`src/rtl/fp_addsub_controller.sv`:
```
// rtl/fp_addsub_controller.sv - sequencing and select control for the single-precision add/sub datapath
module fp_addsub_controller #(
    parameter int MAX_NORM_ITER = 27,
    parameter int SHIFT_SAT     = 27
) (
    input  logic        clk,
    input  logic        reset,
    input  logic        start,
    input  logic [1:0]  op_in,
    input  logic [7:0]  expDiff,
    input  logic [26:0] fracResult,
    input  logic        carry,
    input  logic [31:0] result_in,
    output logic        smallerExpSrc,
    output logic [7:0]  shiftRightQtt,
    output logic [1:0]  operation,
    output logic        normalization_src,
    output logic        shift_src,
    output logic        busy,
    output logic        done,
    output logic        err,
    output logic        zero,
    output logic [31:0] result_out
);
    localparam int CW = $clog2(MAX_NORM_ITER + 1);
    localparam logic [CW-1:0] MAX_CNT = CW'(MAX_NORM_ITER);
    localparam logic [8:0]    SAT9    = 9'(SHIFT_SAT);

    typedef enum logic [2:0] {S_IDLE, S_ALIGN, S_NORM, S_RENORM, S_DONE} state_t;

    state_t      state_q, state_d;
    logic [CW-1:0] count_q, count_d;
    logic        small_q, small_d;
    logic [7:0]  shift_q, shift_d;
    logic [1:0]  op_q, op_d;
    logic        nsrc_q, nsrc_d;
    logic        ssrc_q, ssrc_d;
    logic        busy_q, busy_d;
    logic        done_q, done_d;
    logic        err_q, err_d;
    logic        zero_q, zero_d;
    logic [31:0] res_q, res_d;

    // Magnitude is formed in 9 bits so that -(-128) does not wrap before saturation.
    logic [8:0]    exp_mag;
    logic [7:0]    exp_sat;
    logic [CW-1:0] count_inc;

    assign exp_mag   = expDiff[7] ? (9'd0 - {1'b1, expDiff}) : {1'b0, expDiff};
    assign exp_sat   = (exp_mag > SAT9) ? SAT9[7:0] : exp_mag[7:0];
    assign count_inc = count_q + 1'b1;

    always_comb begin
        state_d = state_q;
        count_d = count_q;
        small_d = small_q;
        shift_d = shift_q;
        op_d    = op_q;
        nsrc_d  = nsrc_q;
        ssrc_d  = ssrc_q;
        busy_d  = busy_q;
        done_d  = 1'b0;
        err_d   = err_q;
        zero_d  = zero_q;
        res_d   = res_q;
        case (state_q)
            S_IDLE: begin
                if (start) begin
                    busy_d = 1'b1;
                    zero_d = 1'b0;
                    if (!op_in[1]) begin
                        op_d    = op_in;
                        err_d   = 1'b0;
                        state_d = S_ALIGN;
                    end else begin
                        err_d   = 1'b1;
                        done_d  = 1'b1;
                        state_d = S_DONE;
                    end
                end
            end
            S_ALIGN: begin
                small_d = ~expDiff[7];
                shift_d = exp_sat;
                nsrc_d  = 1'b1;
                state_d = S_NORM;
            end
            S_NORM: begin
                if (!carry && fracResult == 27'd0) begin
                    zero_d  = 1'b1;
                    res_d   = 32'd0;
                    done_d  = 1'b1;
                    state_d = S_DONE;
                end else begin
                    ssrc_d  = carry;
                    nsrc_d  = 1'b0;
                    count_d = '0;
                    state_d = S_RENORM;
                end
            end
            S_RENORM: begin
                if (fracResult[26]) begin
                    res_d   = result_in;
                    done_d  = 1'b1;
                    state_d = S_DONE;
                end else if (fracResult == 27'd0) begin
                    zero_d  = 1'b1;
                    res_d   = 32'd0;
                    done_d  = 1'b1;
                    state_d = S_DONE;
                end else begin
                    ssrc_d  = 1'b0;
                    count_d = count_inc;
                    if (count_inc == MAX_CNT) begin
                        err_d   = 1'b1;
                        done_d  = 1'b1;
                        state_d = S_DONE;
                    end
                end
            end
            S_DONE: begin
                busy_d  = 1'b0;
                state_d = S_IDLE;
            end
            default: state_d = S_IDLE;
        endcase
    end

    always_ff @(posedge clk) begin
        if (reset) begin
            state_q <= S_IDLE;
            count_q <= '0;
            small_q <= 1'b1;
            shift_q <= 8'd0;
            op_q    <= 2'b00;
            nsrc_q  <= 1'b1;
            ssrc_q  <= 1'b0;
            busy_q  <= 1'b0;
            done_q  <= 1'b0;
            err_q   <= 1'b0;
            zero_q  <= 1'b0;
            res_q   <= 32'd0;
        end else begin
            state_q <= state_d;
            count_q <= count_d;
            small_q <= small_d;
            shift_q <= shift_d;
            op_q    <= op_d;
            nsrc_q  <= nsrc_d;
            ssrc_q  <= ssrc_d;
            busy_q  <= busy_d;
            done_q  <= done_d;
            err_q   <= err_d;
            zero_q  <= zero_d;
            res_q   <= res_d;
        end
    end

    assign smallerExpSrc     = small_q;
    assign shiftRightQtt     = shift_q;
    assign operation         = op_q;
    assign normalization_src = nsrc_q;
    assign shift_src         = ssrc_q;
    assign busy              = busy_q;
    assign done              = done_q;
    assign err               = err_q;
    assign zero              = zero_q;
    assign result_out        = res_q;
endmodule
```
`config.mk`:
```
export PLATFORM = asap7
export DESIGN_NAME = fp_addsub_controller
export DESIGN_NICKNAME = d
export VERILOG_FILES = /design/src/rtl/fp_addsub_controller.sv
export SDC_FILE = /design/constraint.sdc
export NUM_CORES = 1
export LEC_CHECK = 0
export BUFFER_PORTS_ARGS = -buffer_cell BUFx4_ASAP7_75t_R
export CORE_MARGIN = 1
export CORE_UTILIZATION = 45
export CORNER = TC
export DETAILED_ROUTE_END_ITERATION = 10
export GPL_ROUTABILITY_DRIVEN = 0
export PLACE_DENSITY = 0.81
export SLEW_MARGIN = 0
export SYNTH_ARGS = -nofsm -noshare
export SYNTH_HDL_FRONTEND = slang
export SYNTH_SLANG_ARGS = --single-unit
```
`constraint.sdc`:
```
# times in ps, capacitances in fF
create_clock -name clk -period 300 [get_ports clk]
set_input_delay 15 -clock clk [delete_from_list [all_inputs] [get_ports clk]]
set_output_delay 15 -clock clk [all_outputs]
set_load 2 [all_outputs]
```
Yosys cells after proc, flatten, opt, wreduce, memory -nomap -nowiden
Index checks and enable logic that the tools add are counted.
{"block": "totals", "ff_bits": 56, "input_bits": 73, "out_inout_bits": 49, "wordCells": 90}
{"block": "op_classes", "add_sub_neg": 2, "order_cmp": 1, "n_eq_ne": 14, "muxes": 42, "n_bitwise": 2, "reduce_logical": 17}
{"cell": "$mux W32", "n": 3}
{"cell": "$pmux W32 S2", "n": 1}
{"cell": "$logic_not A27 Y1", "n": 1}
{"cell": "$mux W1", "n": 19}
{"cell": "$mux W3", "n": 6}
{"cell": "$mux W5", "n": 3}
{"cell": "$ne A2 B2 Y1 const B", "n": 7}
{"cell": "$pmux W3 S4", "n": 1}
{"cell": "$pmux W5 S2", "n": 1}
{"cell": "$reduce_and A5 Y1", "n": 2}
{"cell": "$gt A9 B5 Y1 const B", "n": 1}
{"cell": "$mux W9", "n": 1}
{"cell": "$sub A1 B9 Y9 const A", "n": 1}
{"cell": "$mux W8", "n": 1}
{"cell": "$pmux W1 S2", "n": 4}
{"cell": "$reduce_bool A2 Y1", "n": 4}
{"cell": "$eq A3 B2 Y1 const B", "n": 2}
{"cell": "$pmux W1 S3", "n": 2}
{"cell": "$reduce_and A2 Y1", "n": 3}
{"cell": "$reduce_and A3 Y1", "n": 2}
{"cell": "$add A5 B1 Y5 const B", "n": 1}
{"cell": "$eq A5 B5 Y1 const B", "n": 1}
{"cell": "$ne A4 B4 Y1 const B", "n": 1}
{"cell": "$reduce_and A4 Y1", "n": 1}
{"cell": "other kinds (8)", "n": 9}

Logic depth before layout (Yosys ltp)
Gate-level depths: netlist of the first run.
{"block": "depth", "word_depth": 6, "ltp_mapped": 7, "depth_no_buf": 5}

Least setup slack after synthesis of the first run
No wires, ideal clock.
{"block": "synth_timing", "path_type": "register to register", "start": "register state_q[1]", "end": "register shift_q[2], in the netlist shiftRightQtt[2]", "arrival_ps": 228.6, "required_ps": 279.6, "path_slack_ps": 51.0, "path_stages_with_launch": 7, "path_buffers": 1, "period_less_slack_ps": 249.0, "cell_sequence": "DFFHQNx1 INVx1 OR3x1 BUFx2 AOI21x1 OA31x2 AO32x1"}
{"block": "synth_between", "elab_chain_cells": 1}
{"item": "start: declaration", "line": "31", "rtl": "state_t state_q, state_d;"}
{"item": "start signal: assignment", "line": "144", "rtl": "state_q <= state_d;"}
{"item": "$eq A3 B1 Y1", "line": "66", "rtl": "case (state_q)"}
{"item": "end signal: assignment", "line": "147", "rtl": "shift_q <= shift_d;"}
{"item": "end: declaration", "line": "34", "rtl": "logic [7:0] shift_q, shift_d;"}
No other way between the ends.
A chain may end at the register's enable or synchronous reset.

Worst setup path in the final report of the first run
{"block": "layout_timing", "start": "register state_q[0]", "end": "register res_q[25], in the netlist result_out[25]"}
{"block": "layout_between", "elab_chain_cells": 3, "word_cells_on_any_way": 7}
{"item": "$eq A3 B2 Y1", "line": "66"}
{"item": "$ne A3 B3 Y1 (no line) (tied with other cells)"}
{"item": "$reduce_and A3 Y1 (no line)"}
{"item": "end signal: assignment", "line": "155", "rtl": "res_q <= res_d;"}
{"item": "end: declaration", "line": "42", "rtl": "logic [31:0] res_q, res_d;"}
Parallel ways exist; a longest one is shown, timed or not.

==> out/metrics.cfg, run 1 <==
[run_status]
status=complete, no violations

[detailed_routing]
via_count=3286
routed_wl_um=903
dr.pass1.iters=4
drc_errors=0
wire_per_inst_um=1.72
drt_iter0_markers=145
drt-vias-per-instance=6.27
ant_nets=0

[place]
place_worst_setup_slack_ps=39.8
dp_hpwl_um=623
dpl_cell_area_um2=49.0
numPortBuffers=117

[logic_synthesis]
synth_area_leader_cell=DFFHQNx1
ys_seq_elements=53
synthTopCellsByArea=DFFHQNx1 43%, AO32x2 12%, INVx1 7.3%, AND3x1 3.1%, BUFx2 2.8%
synth_cells=273
syn_area_um2=36.1
yosysSeqAreaShare_pct=42.8
ys_warn_count=1
netlist.area_leader.share_pct=42.8
synth.distinct_cells=35
syn_area_per_cell_um2=0.132

[power]
power_density_nw_per_um2=7460
clkPwrFrac_pct=22.5
power_leakage_nw=54.8
power_frac_comb_pct=23.9
swShare_pct=26.6
p_seq_share_pct=53.7
vdd_drop_max_uv=2440
p_switching_uw=109
p_int_uw=300

[clock_network]
cts_tree=done
insertion_delay_ps=58
cts_made_buffers=5
clock_path_buffers=2
cts-root-buf=BUFx2
cts_sinks=53
path_clk_slew_ps=46
cts_max_level=2

[global_route]
grt_max_degree=46
m4_usage_pct=2.56
grt_pass1_vias=3275
grt_usage_pct=9.39
grt_overflow=0
grt.busiest_layer=M2
gr-usage-m2_pct=19.9
grt_pass1_wl_mm=1.48
grt_use_m3_pct=19.0

[sta]
relSlewSlack_pct=66.5
fin_setup_tns_ps=0
hold_ws_ps=1.98
fin_crit_ps=270
fin_skew_ps=5.99
final.period_utilization_pct=90.1
worst_pin_slew_ps=107
fin_ws_ps=29.8
max_freq_ghz=3.70
slew_violations=0
hold_violations=0
rsz0062_at_grt=no
setup_viol=0

[setup_path]
r2r_start=state_q[0]$_SDFFE_PP0P_
worstSetupEndpointType=register
critPathArrivalTime_ps=316
reg2reg_setup_slack_ps=30
critical_path.startpoint_type=register
critPathKind=register to register
rr_worst_depth=5
crit_required_ps=345
rr_endpoint=result_out[25]$_SDFFE_PP0P_
startpoint=state_q[0]$_SDFFE_PP0P_
crit_path_max_fanout=32

[final_layout]
antenna-diode-count=0
final_cell_area_um2=54.9
post-route-util_pct=71.3
drive_above_1_share_pct=58.0
fillerInstances=373
fin_nets=532
syn_to_final_growth_pct=51.9

[floorplanning]
ios=122
die_area_um2=120
num_rows=32
core_um2=77.0
chipWidth_um=11.0
fp.dieH_um=11.0
initial_core_util_pct=46.9

[worst_hold_path]
min_path_type=primary input to register
hold_path.startpoint=op_in[1]
whs_path_depth=4
holdPathEnd=state_q[0]$_SDFFE_PP0P_

[job]
cap_violations=0

## per-layer routing
layer | wire [um] | vias up | share of wire, %
M1 | - | 1331 | -
M2 | 325 | 1659 | 36
M3 | 434 | 229 | 48
M4 | 84 | 67 | 9.3
M5 | 59 | 0 | 6.5
M6 | 0 | 0 | 0
M7 | 0 | - | 0
## how the worst max path moves through the flow
stage                               endpoint
2_1_floorplan  shiftRightQtt[2]$_SDFFE_PP0P_
3_3_place_gp     result_out[25]$_SDFFE_PP0P_
3_5_place_dp     result_out[13]$_SDFFE_PP0P_
4_1_cts          result_out[25]$_SDFFE_PP0P_
5_1_grt          result_out[25]$_SDFFE_PP0P_
6_report         result_out[25]$_SDFFE_PP0P_
## cells in the mapped netlist, drive strengths merged
library cell and instances:
AO32 36, XNOR2 4, AOI21 3, OA21 5, OA211 6, DFFHQN 53
OR4 9, AO221 4, AND3 13, AND2 7, AOI221 2, OR3 11
NOR2 6, AND5 2, AO31 2, NAND2 8, NAND3 2, AO21 4
TIELO 1, OR5 2, AO22 2, AND4 1, AOI211 2, NOR3 2
INV 61, OAI21 1, OR2 3, OA31 2, BUF 19
## stage by stage
step | power (mW) | cells
6_report | 0.409 | 524
5_1_grt | 0.420 | 524
4_1_cts | 0.410 | 524
3_5_place_dp | 0.311 | 444
3_3_place_gp | 0.311 | 444
2_1_floorplan | 0.274 | 276
## cells by family (layout without fill, tap and decap cells)
| kind of cell | after synthesis | after routing | share of synthesized area (%) |
|---|---|---|---|
| AOI/OAI and AO/OA | 69 | 69 | 25.5 |
| xor gates and xnor gates | 4 | 4 | 1.78 |
| buffers and inverters | 80 | 264 | 11.9 |
| DFF | 53 | 53 | 42.8 |
| other | 1 | 4 | 0.121 |
| and+or+nand+nor | 66 | 66 | 17.9 |
## area by class of cell
class	count	area [um^2]	area share, %
multi-input combinational	139	16.3	29.7
timing repair buffer	195	17.8	32.4
clock buffer	6	0.437	0.797
inverter	61	2.68	4.89
tap	64	1.87	3.40
sequential	53	15.5	28.2
tie	4	0.175	0.319
clock inverter	2	0.175	0.319
## repair_timing
item / CTS / global route
setup buffers: 0 / 0
gates resized for setup: 0 / 0
hold buffers: 72 / 0
endpoints found under the hold margin: 44 / 0
## registers in the layout (all words and copies together), names as in the netlist
| register | count |
|---|---|
| result_out | 32 |
| count_q | 5 |
| shiftRightQtt | 5 |
| state_q | 3 |
| busy | 1 |
| done | 1 |
| err | 1 |
| normalization_src | 1 |
| operation | 1 |
| shift_src | 1 |
| smallerExpSrc | 1 |
| zero | 1 |
## power groups by stage
stage	logic, mW	clock network (mW)	registers (mW)
global route	0.103	0.0974	0.220
global placement	0.0814	0	0.229
detailed placement	0.0817	0	0.229
floorplan	0.0455	0	0.229
finish	0.0977	0.0919	0.220
CTS	0.0976	0.0928	0.220
## cells in the final DEF, fill, tap and decap left out, types with 4 or more instances in the layout
| cell | synthesis | final |
|---|---|---|
| BUFx4 | 0 | 117 |
| BUFx2 | 14 | 78 |
| INVx1 | 60 | 60 |
| DFFHQNx1 | 53 | 53 |
| AO32x2 | 32 | 32 |
| AND3x1 | 13 | 13 |
| OR3x1 | 11 | 11 |
| OR4x1 | 8 | 8 |
| NAND2x1 | 8 | 8 |
| AND2x2 | 7 | 7 |
| NOR2x1 | 6 | 6 |
| OA211x2 | 6 | 6 |
| OA21x2 | 5 | 5 |
| BUFx3 | 2 | 5 |
| XNOR2x2 | 4 | 4 |
| AO21x1 | 4 | 4 |
| AO32x1 | 4 | 4 |
| AO221x1 | 4 | 4 |
| TIELOx1 | 1 | 4 |
## worst max-delay path, cell delays in order, from the launching register on
cell      delay (ps)
DFFHQNx1          78
INVx1             22
OR3x1             33
AO31x2            26
NAND3x2           50
AO32x2            41
No activity file was read; power rests on OpenSTA's default activity.
==> inputs of run 2 (changes only) <==
Settings changed: SLEW_MARGIN 0 to 20.
Clock period 300 ps to 266 ps, I/O delays scaled along.
==> run 2 against run 1 <==
Flip-flop and latch count stayed put. Via count is 0.27% higher. Sequential share of layout area is 0.38 points lower. Die area stayed put. Register-to-register slack worse by 20 ps. Clock skew is 0.55 ps lower. Critical endpoint is now result_out[30]$_SDFFE_PP0P_. Critical path depth stayed put. Combinational power is 15% higher. Clock-buffer cell count is 1 higher. Global-route usage hardly changed. Final area is 1.4% higher.
==> out/metrics.cfg, run 2 (same netlist as run 1, synthesis figures left out) <==
[run_status]
status=complete, no violations

[sta]
fin_skew_ps=5.44
rsz0062_at_grt=no
max_freq_ghz=3.90
hold_violations=0
slew_violations=0
fin_setup_tns_ps=0
final.period_utilization_pct=96.3
fin_crit_ps=256
setup_viol=0
worst_pin_slew_ps=108
fin_ws_ps=9.73
relSlewSlack_pct=66.2

[final_layout]
final_cell_area_um2=55.6
ff_latch_area_um2=15.5
antenna-diode-count=0
post-route-util_pct=72.3
final_common_cell=BUFx4
largest_register_ffs=32
drive_above_1_share_pct=58.4
multi_input_comb_area_um2=16.3
fillerInstances=377
final_cell_mix=117 x BUFx4, 77 x BUFx2, 60 x INVx1
syn_to_final_growth_pct=54.0
fin_nets=537

[global_route]
grt_pass1_wl_mm=1.48
grt_overflow=0
grt_pass1_vias=3324
grt_max_degree=33
grt_usage_pct=9.35

[floorplanning]
core_um2=77.0
num_rows=32
die_area_um2=120
ios=122
initial_core_util_pct=46.9
chipWidth_um=11.0
fp.dieH_um=11.0

[power]
swShare_pct=24.1
clkPwrFrac_pct=27.5
vdd_drop_max_uv=3280
p_total_uw=495
p_seq_share_pct=49.9
power_frac_comb_pct=22.6
p_switching_uw=120
power_density_nw_per_um2=8910
power_leakage_nw=56.4
p_int_uw=376

[worst_hold_path]
min_path_type=primary input to register

[place]
dpl_cell_area_um2=49.5
place_worst_setup_slack_ps=17.6
numPortBuffers=117
dp_hpwl_um=649

[setup_path]
critPathArrivalTime_ps=301
critPathSlowestCell=DFFHQNx1
crit_path_max_fanout=32
worstSetupEndpointType=register
critical-path-top-delay-family=flip-flops
cp_num_buf_inv=2
critical_path.startpoint_type=register
crit_required_ps=311
critPathKind=register to register
critical-path-max-stage-delay_ps=77
critical_path.most_common_cell=AND3x1
worstPathCellList=INVx1 > AND3x1 > AND3x1 > BUFx6f > AO32x2

[detailed_routing]
via_count=3295
dr.pass1.iters=4
drt-vias-per-instance=6.24
ant_nets=0
highest_layer=M5
drt_iter0_markers=76
m2Wirelength_um=318
routed_wl_um=913
wl_m3_um=453
dr_wl_m4_um=85
drc_errors=0
wire_per_inst_um=1.73

[clock_network]
cts-root-buf=BUFx2
clock_path_buffers=2
cts_max_level=2
cts_made_buffers=5
insertion_delay_ps=57
cts_tree=done
cts_sinks=53
path_clk_slew_ps=45

[job]
cap_violations=0

-- run 2: worst reg2reg max path: stages (launching register included) --
cell and delay [ps]:
DFFHQNx1 77, INVx1 31, AND3x1 35, AND3x1 29, BUFx6f 28, AO32x2 44
-- run 2: timing repair --
action	4_1_cts	5_1_grt
setup buffers	0	0
hold buffers	71	1
hold endpoints to repair	43	1
gates resized for setup	0	0
-- run 2: path summary, 6_finish.rpt --
| path | start | endpoint | slack (ps) | cells after the start |
|---|---|---|---|---|
| setup reg to reg | state_q[1]$_SDFFE_PP0P_ | result_out[30]$_SDFFE_PP0P_ | 10 | 5 |
| setup / recovery | state_q[1]$_SDFFE_PP0P_ | result_out[30]$_SDFFE_PP0P_ | 10 | 5 |
| hold / removal | op_in[1] | state_q[0]$_SDFFE_PP0P_ | 2 | 4 |
| hold reg to reg | shiftRightQtt[0]$_SDFFE_PP0P_ | shiftRightQtt[0]$_SDFFE_PP0P_ | 61 | 1 |
-- run 2: metal layers --
metal | track usage (%) | up-vias
M1 | - | 1340
M2 | 19.1 | 1665
M3 | 19.9 | 225
M4 | 2.66 | 65
M5 | 3.66 | 0
M6 | 0 | 0
M7 | 0 | -
-- run 2: area by class of cell --
| type | count | area share (%) |
|---|---|---|
| flip-flops and latches | 53 | 27.8 |
| multi-input cells | 139 | 29.3 |
| tie cells | 4 | 0.315 |
| repair buffers | 200 | 32.7 |
| clock buffers | 7 | 1.65 |
| inverters | 61 | 4.82 |
| well taps | 64 | 3.36 |
-- run 2: power groups by stage --
stage	registers, mW	logic (mW)	clock network, mW
CTS	0.247	0.112	0.137
global placement	0.258	0.0935	0
global route	0.248	0.117	0.142
finish	0.247	0.112	0.136
floorplan	0.258	0.0513	0
detailed placement	0.258	0.0940	0
-- run 2: per-stage QoR --
| step | cells | hold slack, ps |
|---|---|---|
| floorplan | 276 | 22.8 |
| CTS | 527 | 0.897 |
| global placement | 449 | 45.2 |
| global route | 528 | 0.663 |
| detailed placement | 449 | 45.5 |
| finish | 528 | 2.27 |
==> inputs of run 3 (changes only) <==
Clock period 266 ps to 250 ps, I/O delays scaled along.
==> run 3 against run 2 <==
Clock skew rose by 1.1 ps. Clock power rose by 9.6%. Setup slack got worse by 2.4 ps. Critical path depth rose by 1. Combinational power rose by 9.8%. First-iteration DRC count rose by 140%. Register-to-register slack got worse by 2 ps. Cell count rose by 1.9%. Sequential share of layout area fell by 0.44 points. Power rose by 8.0%. Critical path type unchanged.
==> out/metrics.cfg, run 3 (same netlist as run 1, synthesis figures left out) <==
[run_status]
status=complete, no violations

[global_route]
grt_pass1_wl_mm=1.54
grt_max_degree=33
grt_overflow=0
grt_usage_pct=9.57
grt_pass1_vias=3369

[floorplanning]
ios=122
num_rows=32
initial_core_util_pct=46.9
core_um2=77.0
die_area_um2=120
chipWidth_um=11.0
fp.dieH_um=11.0

[place]
numPortBuffers=117
dp.cells=454
dp_hpwl_um=658
place_worst_setup_slack_ps=3.43

[sta]
worst_pin_slew_ps=64.0
final.period_utilization_pct=97.1
slew_violations=0
fin_ws_ps=7.33
hold_ws_ps=2.17
fin_crit_ps=243
setup_viol=0
rsz0062_at_grt=no
relSlewSlack_pct=80.0
max_freq_ghz=4.12
fin_setup_tns_ps=0
hold_violations=0
fin_skew_ps=6.55

[detailed_routing]
via_count=3422
dr_wl_m4_um=91
wire_per_inst_um=1.75
routed_wl_um=944
drt_iter0_markers=182
dr.pass1.iters=2
wl_m3_um=470
drt-vias-per-instance=6.36
m2Wirelength_um=326
drc_errors=0
ant_nets=0

[setup_path]
worstPathCellList=BUFx3 > OR3x1 > AO31x2 > NAND3x2 > BUFx6f > AO32x2
crit_required_ps=296
critical_path.startpoint_type=register
critical-path-max-stage-delay_ps=66
critPathArrivalTime_ps=289
critPathKind=register to register
worstSetupEndpointType=register
crit_path_max_fanout=22
critPathSlowestCell=DFFHQNx1

[clock_network]
clock_path_buffers=2
cts_tree=done
cts_made_buffers=5
cts_sinks=53
cts_max_level=2
path_clk_slew_ps=48
post_cts_resized=0
insertion_delay_ps=58
cts-root-buf=BUFx2

[power]
vdd_drop_max_uv=4000
power_leakage_nw=58.0
power_density_nw_per_um2=9470

[final_layout]
drive_above_1_share_pct=59.3
antenna-diode-count=0
fin_nets=546
final_cell_mix=117 x BUFx4, 79 x BUFx2, 60 x INVx1
final_common_cell=BUFx4
fillerInstances=358
syn_to_final_growth_pct=56.4
largest_register_ffs=32
finalNonFillerCells=538

[job]
cap_violations=0

[worst_hold_path]
min_path_type=primary input to register

## run 3: through the flow
stage               power (mW)  utilization, %  area, um^2
floorplan                0.329               -        36.3
global placement         0.376            64.9        50.0
detailed placement       0.377            64.9        50.0
CTS                      0.535            73.1        56.3
global route             0.549            73.4        56.5
finish                   0.535            73.4        56.5
## run 3: area by class of cell
cell class	count	area (um^2)	area share, %
tie	4	0.175	0.310
multi-input combinational	139	16.3	28.9
inverter	61	2.68	4.75
clock buffer	7	0.919	1.63
clock inverter	1	0.0729	0.129
sequential	53	15.5	27.3
tap	64	1.87	3.30
timing repair buffer	209	19.0	33.7
## run 3: final timing paths
| path | from | endpoint | slack [ps] | cells past startpoint |
|---|---|---|---|---|
| worst max-delay path | state_q[1]$_SDFFE_PP0P_ | result_out[5]$_SDFFE_PP0P_ | 7 | 6 |
| worst min-delay path | reset | busy$_SDFFE_PP0P_ | 2 | 4 |
| worst max register to register | state_q[1]$_SDFFE_PP0P_ | result_out[5]$_SDFFE_PP0P_ | 7 | 6 |
| worst min register to register | shiftRightQtt[1]$_SDFFE_PP0P_ | shiftRightQtt[1]$_SDFFE_PP0P_ | 60 | 1 |
## run 3: power breakdown
group	switching (mW)	total [mW]	internal (mW)
combinational	0.0473	0.123	0.0759
sequential	0.00351	0.263	0.259
clock	0.0801	0.149	0.0691
total	0.131	0.535	0.404
## run 3: repair_timing
action | 4_1_cts | 5_1_grt
setup buffers | 1 | 1
hold endpoints to repair | 44 | 3
hold buffers | 72 | 2
pin swaps | 0 | 1
gates cloned | 0 | 0
setup endpoints to repair | 20 | 31
## run 3: critical path: cells and delay by family, from the launching register on
family | cells | cell delay [ps]
compound gates | 2 | 59
simple gates | 2 | 48
buf+inv | 2 | 53
flops | 1 | 66
## run 3: layer usage
metal	up-vias	share of wire, %	track usage (%)
M2	1758	35	20.0
M5	0	5.8	3.45
M1	1359	-	-
M6	0	0	0
M3	242	50	20.2
M7	-	0	0
M4	63	9.6	2.79
